## config.mk

```make
export PLATFORM = ihp-sg13g2
export DESIGN_NAME = seq_signed_accumulator
export DESIGN_NICKNAME = d
export VERILOG_FILES = /design/src/rtl/seq_signed_accumulator_pkg.sv /design/src/rtl/seq_signed_accumulator_adder.sv /design/src/rtl/seq_signed_accumulator.sv
export SDC_FILE = /design/constraint.sdc
export NUM_CORES = 1
export LEC_CHECK = 0
export BUFFER_PORTS_ARGS = -buffer_cell sg13g2_buf_2
export CAP_MARGIN = 40
export CORE_AREA = 22 22 85 88
export CTS_CLUSTER_SIZE = 8
export DETAILED_ROUTE_END_ITERATION = 10
export DIE_AREA = 0 0 107 110
export PLACE_DENSITY = 0.58
export SLEW_MARGIN = 20
export SYNTH_ARGS = -nofsm -noshare
export SYNTH_HDL_FRONTEND = slang
export SYNTH_SLANG_ARGS = --single-unit
```

## constraint.sdc

```tcl
create_clock -name clk -period 1.45 [get_ports clk]
set_input_delay 0.435 -clock clk [delete_from_list [all_inputs] [get_ports clk]]
set_output_delay 0.435 -clock clk [all_outputs]
set_load 0.02 [all_outputs]
```

## src/rtl/seq_signed_accumulator_pkg.sv

```systemverilog
// ============================================================================
// Module      : seq_signed_accumulator_pkg
// Description : Shared state encoding and saturation-mode constants.
// Revision    : 1.0 - initial release
// ============================================================================
`default_nettype none

package seq_signed_accumulator_pkg;

    localparam logic [1:0] ST_IDLE  = 2'd0;
    localparam logic [1:0] ST_ACCUM = 2'd1;
    localparam logic [1:0] ST_DONE  = 2'd2;

    localparam int SAT_WRAP  = 0;
    localparam int SAT_CLAMP = 1;

    typedef enum logic [1:0] {
        S_IDLE  = ST_IDLE,
        S_ACCUM = ST_ACCUM,
        S_DONE  = ST_DONE
    } state_t;

endpackage

`default_nettype wire

```

## src/rtl/seq_signed_accumulator_adder.sv

```systemverilog
// ============================================================================
// Module      : nbit_signed_adder
// Description : WIDTH-bit two's-complement adder with signed overflow and carry.
// Revision    : 1.0 - initial release
// ============================================================================
`default_nettype none

module nbit_signed_adder #(
    parameter int WIDTH = 4
) (
    input  logic [WIDTH-1:0] a,
    input  logic [WIDTH-1:0] b,
    output logic [WIDTH-1:0] sum,
    output logic             overflow,
    output logic             cout
);

    logic [WIDTH:0] full_w;

    assign full_w   = {1'b0, a} + {1'b0, b};
    assign sum      = full_w[WIDTH-1:0];
    assign cout     = full_w[WIDTH];
    // Signed overflow: like-signed operands producing a differently-signed sum.
    assign overflow = (a[WIDTH-1] == b[WIDTH-1]) && (full_w[WIDTH-1] != a[WIDTH-1]);

endmodule

`default_nettype wire

```

## src/rtl/seq_signed_accumulator.sv

```systemverilog
// ============================================================================
// Module      : seq_signed_accumulator
// Description : Batch accumulator of COUNT signed operands with sticky flags.
// Revision    : 1.0 - initial release
// ============================================================================
`default_nettype none

module seq_signed_accumulator
    import seq_signed_accumulator_pkg::*;
#(
    parameter int WIDTH = 4,
    parameter int COUNT = 4,
    parameter int SAT   = 0
) (
    input  logic             clk,
    input  logic             rst_n,
    input  logic             start,
    input  logic             in_valid,
    input  logic [WIDTH-1:0] in_data,
    output logic             in_ready,
    output logic             out_valid,
    input  logic             out_ready,
    output logic [WIDTH-1:0] result,
    output logic             overflow,
    output logic             cout,
    output logic             busy
);

    localparam int CW = $clog2(COUNT + 1);
    localparam logic [CW-1:0] LAST_IDX = CW'(COUNT - 1);
    localparam logic [WIDTH-1:0] MOST_POS = {1'b0, {(WIDTH-1){1'b1}}};
    localparam logic [WIDTH-1:0] MOST_NEG = {1'b1, {(WIDTH-1){1'b0}}};

    state_t            state_q, state_d;
    logic [WIDTH-1:0]  acc_q;
    logic [CW-1:0]     count_q;
    logic              ovf_q, cout_q;

    logic [WIDTH-1:0]  sum_w, next_acc_w;
    logic              add_ovf_w, add_cout_w, accept_w;

    nbit_signed_adder #(.WIDTH(WIDTH)) u_adder (
        .a        (acc_q),
        .b        (in_data),
        .sum      (sum_w),
        .overflow (add_ovf_w),
        .cout     (add_cout_w)
    );

    generate
        if (SAT == SAT_CLAMP) begin : g_sat_clamp
            assign next_acc_w = !add_ovf_w   ? sum_w    :
                                acc_q[WIDTH-1] ? MOST_NEG : MOST_POS;
        end else begin : g_sat_wrap
            assign next_acc_w = sum_w;
        end
    endgenerate

    assign in_ready  = (state_q == S_ACCUM);
    assign out_valid = (state_q == S_DONE);
    assign busy      = (state_q != S_IDLE);
    assign accept_w  = in_valid && in_ready;

    always_comb begin
        state_d = state_q;
        case (state_q)
            S_IDLE:  if (start) state_d = S_ACCUM;
            S_ACCUM: if (accept_w && (count_q == LAST_IDX)) state_d = S_DONE;
            S_DONE:  if (out_ready) state_d = S_IDLE;
            default: state_d = S_IDLE;
        endcase
    end

    always_ff @(posedge clk or negedge rst_n) begin
        if (!rst_n) begin
            state_q <= S_IDLE;
            acc_q   <= '0;
            count_q <= '0;
            ovf_q   <= 1'b0;
            cout_q  <= 1'b0;
        end else begin
            state_q <= state_d;
            if ((state_q == S_IDLE) && start) begin
                acc_q   <= '0;
                count_q <= '0;
                ovf_q   <= 1'b0;
                cout_q  <= 1'b0;
            end else if (accept_w) begin
                acc_q   <= next_acc_w;
                count_q <= count_q + 1'b1;
                ovf_q   <= ovf_q | add_ovf_w;
                cout_q  <= cout_q | add_cout_w;
            end
        end
    end

    assign result   = acc_q;
    assign overflow = ovf_q;
    assign cout     = cout_q;

endmodule

`default_nettype wire

```

==> flow_summary.ini, run 1 <==
[timing]
skew_ps = 0.993
relSlewSlack_pct = 88.6
hold_viol_final = 0
worst_pin_slew_ps = 285
setup-tns-final_ps = 0
setup_viol = 0
fanout_violations = 0
period_share_pct = 84.6
rsz0062_at_grt = no
drv_slew = 0
whs_ps = 291
max_freq_ghz = 0.815
period_minus_slack_ps = 1230

[clock_network]
cts-resized-gates = 0
h-tree-depth = 1
cts_root_buffer = buf_2
clock_latency_ps = 160
cts_setup_buffers = 0
path_clk_slew_ps = 70
cts_hold_buf = 0
clock_sinks = 11
cts_buffers = 3
cts_tree = built
clk_path_buf_depth = 2

[power]
power.internal_w = 0.000835
ir_worst_vdd_uv = 2460
swShare_pct = 30.2
seq_power_share_pct = 55.0
power.leakage_nw = 174
p_switching_w = 0.000362
clockPowerShare_pct = 9.0
combinationalPowerShare_pct = 36.0
cellPowerDensity_nw_per_um2 = 926

[cells_and_area]
layout-drive-gt1-share_pct = 22.3
diodes = 0
final_nets = 104
layout.cells.non_filler = 94
area_growth_pct = 18.2
n_fill_cell = 288
utilization_pct = 32.0

[grt]
grt_pass1_wl_mm = 3.22
antenna_found_initial = 0
grt_pass1_vias = 519
grt_start_max_net_pins = 9
gr-total-overflow = 0
grt_usage_pct = 2.61

[critical_path]
cp_slowest_cell = a221oi_1
crit_type = in -> reg
cp_max_fo = 4
worst_ep_required_time_ps = 1510
arrival_ps = 1290
critPathCaptureType = register
cp_cell_sequence = buf_2 > nand3_1 > a221oi_1 > xor2_1 > o21ai_1 > a21o_1
critPathLaunchType = input pin
max_stage_delay_ps = 290

[route]
viasPerCell = 5.23
wl_metal2_mm = 1.09
routed_wl_mm = 2.00
ant_nets = 0
vias = 492
wl_per_cell_um = 21.2
drt_iter0_drc = 9
drc = 0
dr_wl_metal3_um = 856
dr.pass1.iters = 3
wl_metal4_um = 47

[logic_synthesis]
synth_comb_area_leader = simple AND/OR/NAND/NOR gates
muxShareOfSynthArea_pct = 1.82
yosysTopAreaCell = dfrbpq_1
synth-compound-area-share_pct = 12.9
syn_inst = 71
ys_types = 20
synth-seq-area-share_pct = 49.3
ys_top_cells_by_area = dfrbpq_1, nand2_1, a21oi_1, nor2_1, xnor2_1
syn-num-nets = 80
synth.avg_cell_area_sq_um = 15.4
netlist_area_sq_um = 1090
synth_xor_area_share_pct = 7.96
synth_common_cells = dfrbpq_1, nand2_1, nor2_1
ys.flop_type = dfrbpq_1
synth-simple-area-share_pct = 25.2
yosysWarnings = 1
ys_ff_latch = 11
yosysTopAreaCellShare_pct = 49.3

[outcome]
status = finished, final reports clean

[worst_hold_path]
min_path_type = reg -> reg

[placed_design]
gp_congestion = 0.463
dpl.cell_count = 90
numPortBuffers = 17
hpwlAfterDp_mm = 1.65

[run]
max_cap_violations = 0

[floorplanning]
core_sq_um = 4040
dieArea_sq_um = 11800
tap_cells = 0
io_pins = 18
start_util_pct = 27.1
rows = 17
die_h_um = 110
die_width_um = 107
-- kinds of logic (layout without fill, tap and decap cells) --
| group | after synthesis | count (layout) |
|---|---|---|
| buf+inv | 5 | 28 |
| simple gates | 34 | 34 |
| mux | 1 | 1 |
| xor+xnor | 6 | 6 |
| compound gates | 14 | 14 |
| flops | 11 | 11 |
-- state kept, by name, summed over array words and instances (netlist names) --
| signal | cells |
|---|---|
| count_q | 3 |
| cout | 1 |
| overflow | 1 |
| result | 4 |
| state_q | 2 |
-- metrics by stage --
step / total power [W] / instance area (sq um) / worst slack, ps
4_1_cts: 0.00122 / 1290 / 228
3_5_place_dp: 0.00111 / 1260 / 38.0
5_1_grt: 0.00128 / 1290 / 128
2_1_floorplan: 0.000956 / 1090 / 223
6_report: 0.00120 / 1290 / 223
3_3_place_gp: 0.00110 / 1260 / 70.8
-- critical path, delay by kind of cell --
| kind | cells | cell delay (ps) |
|---|---|---|
| XOR/XNOR | 1 | 190 |
| AO/OA/AOI/OAI | 3 | 490 |
| AND/OR/NAND/NOR | 1 | 100 |
| buffers and inverters | 1 | 70 |
-- worst paths after layout --
kind                             from          to  slack, ps  cells after the start
max                        in_data[0]   result[3]        220                      6
max reg2reg                 result[0]   result[3]        300                      5
min in group asynchronous       rst_n   result[3]        470                      1
max in group asynchronous       rst_n  count_q[2]        700                      2
min reg2reg                  overflow    overflow        290                      2
min                          overflow    overflow        290                      2
-- cell usage in the layout (no fill, tap or decap), drive strengths merged --
cell    count
nor3        1
inv         5
mux2        1
nor2        9
nor2b       2
nand3       1
a221oi      1
and2        4
buf        23
xor2        3
a21o        2
xnor2       3
a22oi       1
dfrbpq     11
a21oi       8
nand3b      1
nand2b      3
nand2      11
or2         2
o21ai       2
-- routing by layer --
layer | part of all wire (%) | up-vias | track usage [%]
Metal4 | 2.4 | 0 | 0
Metal1 | - | 286 | -
Metal2 | 55 | 202 | 6.90
Metal5 | 0 | - | 0
Metal3 | 43 | 4 | 3.85
-- power by group through the flow --
stage / Clock, W / Combinational, W / Sequential, W
global route: 0.000125 / 0.000486 / 0.000672
CTS: 0.000113 / 0.000441 / 0.000661
floorplan: 0 / 0.000258 / 0.000698
finish: 0.000108 / 0.000431 / 0.000659
global placement: 0 / 0.000435 / 0.000665
detailed placement: 0 / 0.000439 / 0.000669
-- area by class of cell --
cell class | instances | area, sq um | area share, %
clock buffer | 3 | 27.2 | 2.10
sequential | 11 | 539 | 41.7
timing repair buffer | 20 | 176 | 13.6
inverter | 4 | 21.8 | 1.68
multi-input combinational | 55 | 524 | 40.5
clock inverter | 1 | 5.44 | 0.421
Note: power is estimated with default switching activity, not from simulation.
==> run 2: changes to the inputs <==
--- a/config.mk
+++ b/config.mk
@@ -11,7 +11,7 @@
 export CTS_CLUSTER_SIZE = 8
 export DETAILED_ROUTE_END_ITERATION = 10
 export DIE_AREA = 0 0 107 110
-export PLACE_DENSITY = 0.58
+export PLACE_DENSITY = 0.59
 export SLEW_MARGIN = 20
 export SYNTH_ARGS = -nofsm -noshare
 export SYNTH_HDL_FRONTEND = slang
==> constraint.sdc (replaced) <==
create_clock -name clk -period 1 [get_ports clk]
set_input_delay 0.3 -clock clk [delete_from_list [all_inputs] [get_ports clk]]
set_output_delay 0.3 -clock clk [all_outputs]
set_load 0.02 [all_outputs]
==> run 2 against run 1 <==
Net effect:
- sequential cell count did not move
- power rose by 53%
- critical path type is now reg -> reg
- non-clock buffer count rose by 10
- clock power rose by 42%
- largest cell class unchanged
- first-iteration DRC count rose to 2.7 times the previous value
- via count rose by 12%
- highest routed layer unchanged
- global-route usage rose by 0.21 points
- register-to-register slack got worse by 300 ps
- routed wire length rose by 12%
- largest power group unchanged
- combinational power rose by 66%
- critical path depth did not move
==> flow_summary.ini, run 2 (same netlist as run 1, synthesis figures left out) <==
[clock_network]
cts_hold_buf = 0
cts_tree = built
h-tree-depth = 1
cts_buffers = 3
path_clk_slew_ps = 60
clk_path_buf_depth = 2
clock_latency_ps = 160
cts_root_buffer = buf_2
clock_sinks = 11

[cells_and_area]
final_nets = 114
layout_common_cells = buf_2, buf_1, nand2_1
final_common_cell = buf_2
fin_area_sq_um = 1380
area_growth_pct = 26.5
diodes = 0
layout.cells.non_filler = 104
layout-drive-gt1-share_pct = 26.9
largest_reg_flops = 4

[critical_path]
worst_ep_required_time_ps = 1060
crit_type = reg -> reg
cp_max_fo = 3
critPathCaptureType = register
critPathLaunchType = register
arrival_ps = 1060
r2r_slack_ps = 5

[timing]
rsz0062_at_grt = yes
max_freq_ghz = 1.00
skew_ps = 3.39
worst_pin_slew_ps = 143
fanout_violations = 0
whs_ps = 285
hold_viol_final = 0
setup_viol = 0
setup_ws_ps = 4.89
period_minus_slack_ps = 995
period_share_pct = 99.5
relSlewSlack_pct = 94.3
drv_slew = 0

[floorplanning]
rows = 17
io_pins = 18
dieArea_sq_um = 11800
core_sq_um = 4040
tap_cells = 0
start_util_pct = 27.1
die_width_um = 107
die_h_um = 110

[grt]
grt_pass1_vias = 578
gr-total-overflow = 0
grt_start_max_net_pins = 9
grt_usage_pct = 2.81
antenna_found_initial = 0
grt_pass1_wl_mm = 3.53

[placed_design]
numPortBuffers = 17
dpl_worst_slack_ps = -178
gp_congestion = 0.495
hpwlAfterDp_mm = 1.84
place_area_sq_um = 1340
dpl.cell_count = 99

[outcome]
status = finished, final reports clean

[route]
ant_nets = 0
wl_per_cell_um = 21.5
vias = 550
drc = 0
dr.pass1.iters = 2
routed_wl_mm = 2.24
viasPerCell = 5.29
drt_iter0_drc = 24

[power]
cellPowerDensity_nw_per_um2 = 1320
ir_worst_vdd_uv = 7510
p_total_w = 0.00183
power.leakage_nw = 169

[worst_hold_path]
min_path_type = reg -> reg

[run]
max_cap_violations = 0
[run 2: cell types whose count changed in the layout (fill, tap and decap cells not counted)]
| cell | previous run | this run |
|---|---|---|
| dfrbpq_2 | 0 | 3 |
| nor2b_2 | 0 | 1 |
| buf_1 | 3 | 12 |
| a21oi_2 | 0 | 1 |
| and2_2 | 0 | 1 |
| nor2b_1 | 2 | 1 |
| buf_2 | 20 | 21 |
| dfrbpq_1 | 11 | 8 |
| a21oi_1 | 8 | 7 |
| and2_1 | 4 | 3 |
[run 2: final timing paths]
path / start / end / cells after the start
worst max-delay path: result[0] / result[3] / 6
worst min-delay path: overflow / overflow / 2
worst max register to register: result[0] / result[3] / 6
worst min register to register: overflow / overflow / 2
max in group asynchronous: rst_n / count_q[2] / 2
min in group asynchronous: rst_n / state_q[1] / 1
[run 2: cell type report]
type	count	area, sq um
clock inverter	1	5.44
clock buffer	3	27.2
sequential	11	544
multi-input combinational	55	535
inverter	4	21.8
timing repair buffer	30	250
fill	284	2660
[run 2: through the flow]
stage               setup TNS (ps)  util (%)
floorplan                     -138         -
global placement              -289      33.1
CTS                          -23.8      34.2
global route                  -115      34.3
detailed placement            -377      33.1
finish                           0      34.3
[run 2: metal layers]
metal | track usage (%) | share of wire (%) | up-vias | wire, um
Metal3 | 4.55 | 46 | 2 | 1040
Metal2 | 6.94 | 54 | 239 | 1200
Metal4 | 0 | 0.045 | 0 | 1
Metal1 | - | - | 309 | -
Metal5 | 0 | 0 | - | 0
[run 2: power by group]
group          total [W]  switching (W)  internal (W)
Combinational   0.000716       0.000382      0.000334
Clock           0.000153      0.0000897     0.0000629
Sequential      0.000958      0.0000871      0.000871
[run 2: worst max-delay path, stage by stage, from the launching register on]
cell	delay, ps
dfrbpq_2	210
nand3_1	100
a221oi_1	150
buf_2	130
xor2_1	130
o21ai_1	70
a21o_1	110
[run 2: what timing repair did]
| item | 4_1_cts | 5_1_grt |
|---|---|---|
| resized for setup | 2 | 2 |
| endpoints found under the hold margin | 0 | 0 |
| setup buffers | 1 | 0 |
| pin swaps | 2 | 1 |
| endpoints found under the setup margin | 2 | 6 |
==> run 3: changes to the inputs <==
--- a/config.mk
+++ b/config.mk
@@ -5,13 +5,13 @@
 export SDC_FILE = /design/constraint.sdc
 export NUM_CORES = 1
 export LEC_CHECK = 0
-export BUFFER_PORTS_ARGS = -buffer_cell sg13g2_buf_2
 export CAP_MARGIN = 40
 export CORE_AREA = 22 22 85 88
 export CTS_CLUSTER_SIZE = 8
 export DETAILED_ROUTE_END_ITERATION = 10
 export DIE_AREA = 0 0 107 110
-export PLACE_DENSITY = 0.59
+export DONT_BUFFER_PORTS = 1
+export PLACE_DENSITY = 0.54
 export SLEW_MARGIN = 20
 export SYNTH_ARGS = -nofsm -noshare
 export SYNTH_HDL_FRONTEND = slang
==> run 3 against run 2 <==
Net effect:
- the flow now finishes with violations (negative setup slack)
- worst hold slack worse by 61 ps
- die area is the same
- power fell by 2.7%
- combinational power is 12% lower
- critical path depth did not move
- register-to-register slack worse by 20 ps
- worst setup slack worse by 17 ps
- routed wire length shrank 8.8%
- global-route usage is 0.099 points lower
- sequential share of layout area grew 3.6 points
- sequential cell count did not move
- non-clock buffer count shrank 12
- critical path type unchanged
- largest cell class unchanged
- largest power group unchanged
==> flow_summary.ini, run 3 (same netlist as run 1, synthesis figures left out) <==
[power]
p_switching_w = 0.000540
p_total_w = 0.00178
swShare_pct = 30.4
power.leakage_nw = 175
cellPowerDensity_nw_per_um2 = 1400
power.internal_w = 0.00124
clockPowerShare_pct = 8.7
seq_power_share_pct = 55.7
combinationalPowerShare_pct = 35.6
ir_worst_vdd_uv = 7070

[clock_network]
cts_buffers = 3
clock_latency_ps = 170
cts_tree = built
clk_path_buf_depth = 2
path_clk_slew_ps = 70
h-tree-depth = 1
clock_sinks = 11
cts_hold_buf = 0
cts_root_buffer = buf_2

[route]
viasPerCell = 5.43
dr_wl_metal3_um = 980
drc = 0
ant_nets = 0
drt_iter0_drc = 15
dr.pass1.iters = 4
vias = 500
wl_metal2_mm = 1.06
wl_per_cell_um = 22.2
routed_wl_mm = 2.04
wl_metal4_um = 4

[floorplanning]
core_sq_um = 4040
die_width_um = 107
dieArea_sq_um = 11800
tap_cells = 0
die_h_um = 110
io_pins = 18
rows = 17
start_util_pct = 27.1

[timing]
worst_pin_slew_ps = 245
period_minus_slack_ps = 1010
setup_viol = 1
setup_ws_ps = -11.9
period_share_pct = 101
relSlewSlack_pct = 90.2
drv_slew = 0
whs_ps = 224
hold_viol_final = 0
rsz0062_at_grt = yes
skew_ps = 6.76
max_freq_ghz = 0.988
fanout_violations = 0

[grt]
gr-total-overflow = 0
grt_start_max_net_pins = 12
grt_usage_pct = 2.71
grt_pass1_vias = 552
antenna_found_initial = 0
grt_pass1_wl_mm = 3.42

[cells_and_area]
utilization_pct = 31.4
diodes = 0
layout_common_cells = buf_1, nand2_1, nor2_1
final_nets = 102
largest_reg_flops = 4
area_growth_pct = 15.9
layout-drive-gt1-share_pct = 13.0
final_common_cell = buf_1

[critical_path]
worst_ep_required_time_ps = 1060
cp_max_fo = 3
arrival_ps = 1080
r2r_slack_ps = -10
r2r_start = result[0]
critPathCaptureType = register
crit_type = reg -> reg
r2r_cells = 6
rr_endpoint = result[3]
critPathLaunchType = register

[placed_design]
hpwlAfterDp_mm = 1.67
numPortBuffers = 0
dpl_worst_slack_ps = -99.3
gp_congestion = 0.476

[run]
max_cap_violations = 0

[outcome]
status = complete, but fails checks
failed_checks = negative setup slack

[worst_hold_path]
min_path_type = in -> async
## run 3: changes by cell type in the layout (fill, tap and decap cells not counted)
cell	delta
buf_2	-15
buf_1	+3
and2_1	+1
and2_2	-1
## run 3: cell type report
cell class | count | area [sq um]
Timing Repair Buffer | 18 | 136
Sequential cell | 11 | 544
Clock buffer | 3 | 27.2
Fill cell | 284 | 2770
Clock inverter | 1 | 5.44
Multi-Input combinational cell | 55 | 533
Inverter | 4 | 21.8
## run 3: what timing repair did
item,CTS,global route
gates resized for setup,2,2
endpoints found under the setup margin,2,2
setup buffers,1,1
## run 3: per-stage QoR
| step | setup TNS, ps | cell area [sq um] | instances |
|---|---|---|---|
| after floorplan | -138 | 1100 | 71 |
| after global placement | -151 | 1210 | 86 |
| after detailed placement | -172 | 1210 | 86 |
| after CTS | -26.0 | 1260 | 91 |
| after global routing | -123 | 1270 | 92 |
| final | -11.9 | 1270 | 92 |
## run 3: layer usage
metal   up-vias  GRT usage [%]  part of all wire, %
Metal5        -              0                    0
Metal4        0              0                 0.20
Metal3        2           4.62                   48
Metal2      216           6.41                   52
Metal1      282              -                    -
## run 3: worst max-delay path by stage
stage / start / to / slack (ps) / cells past startpoint
after floorplan: in_data[0] / result[3] / -80 / 5
after global placement: in_data[0] / result[3] / -80 / 6
after detailed placement: in_data[0] / result[3] / -100 / 6
after CTS: result[0] / result[3] / -30 / 6
after global routing: result[0] / result[3] / -80 / 6
final: result[0] / result[3] / -10 / 6
## run 3: power groups by stage
stage          registers [W]  clock network [W]  logic (W)
2_1_floorplan        0.00101                  0   0.000385
5_1_grt              0.00101           0.000180   0.000717
3_3_place_gp        0.000996                  0   0.000608
6_report            0.000990           0.000155   0.000632
4_1_cts             0.000996           0.000161   0.000625
3_5_place_dp        0.000997                  0   0.000621
## run 3: worst max-delay path, stage by stage, from the launching register on
cell and delay [ps]:
dfrbpq_2 210, nand3_1 110, a221oi_1 150, buf_2 130, xor2_1 130, o21ai_1 70, a21o_1 110
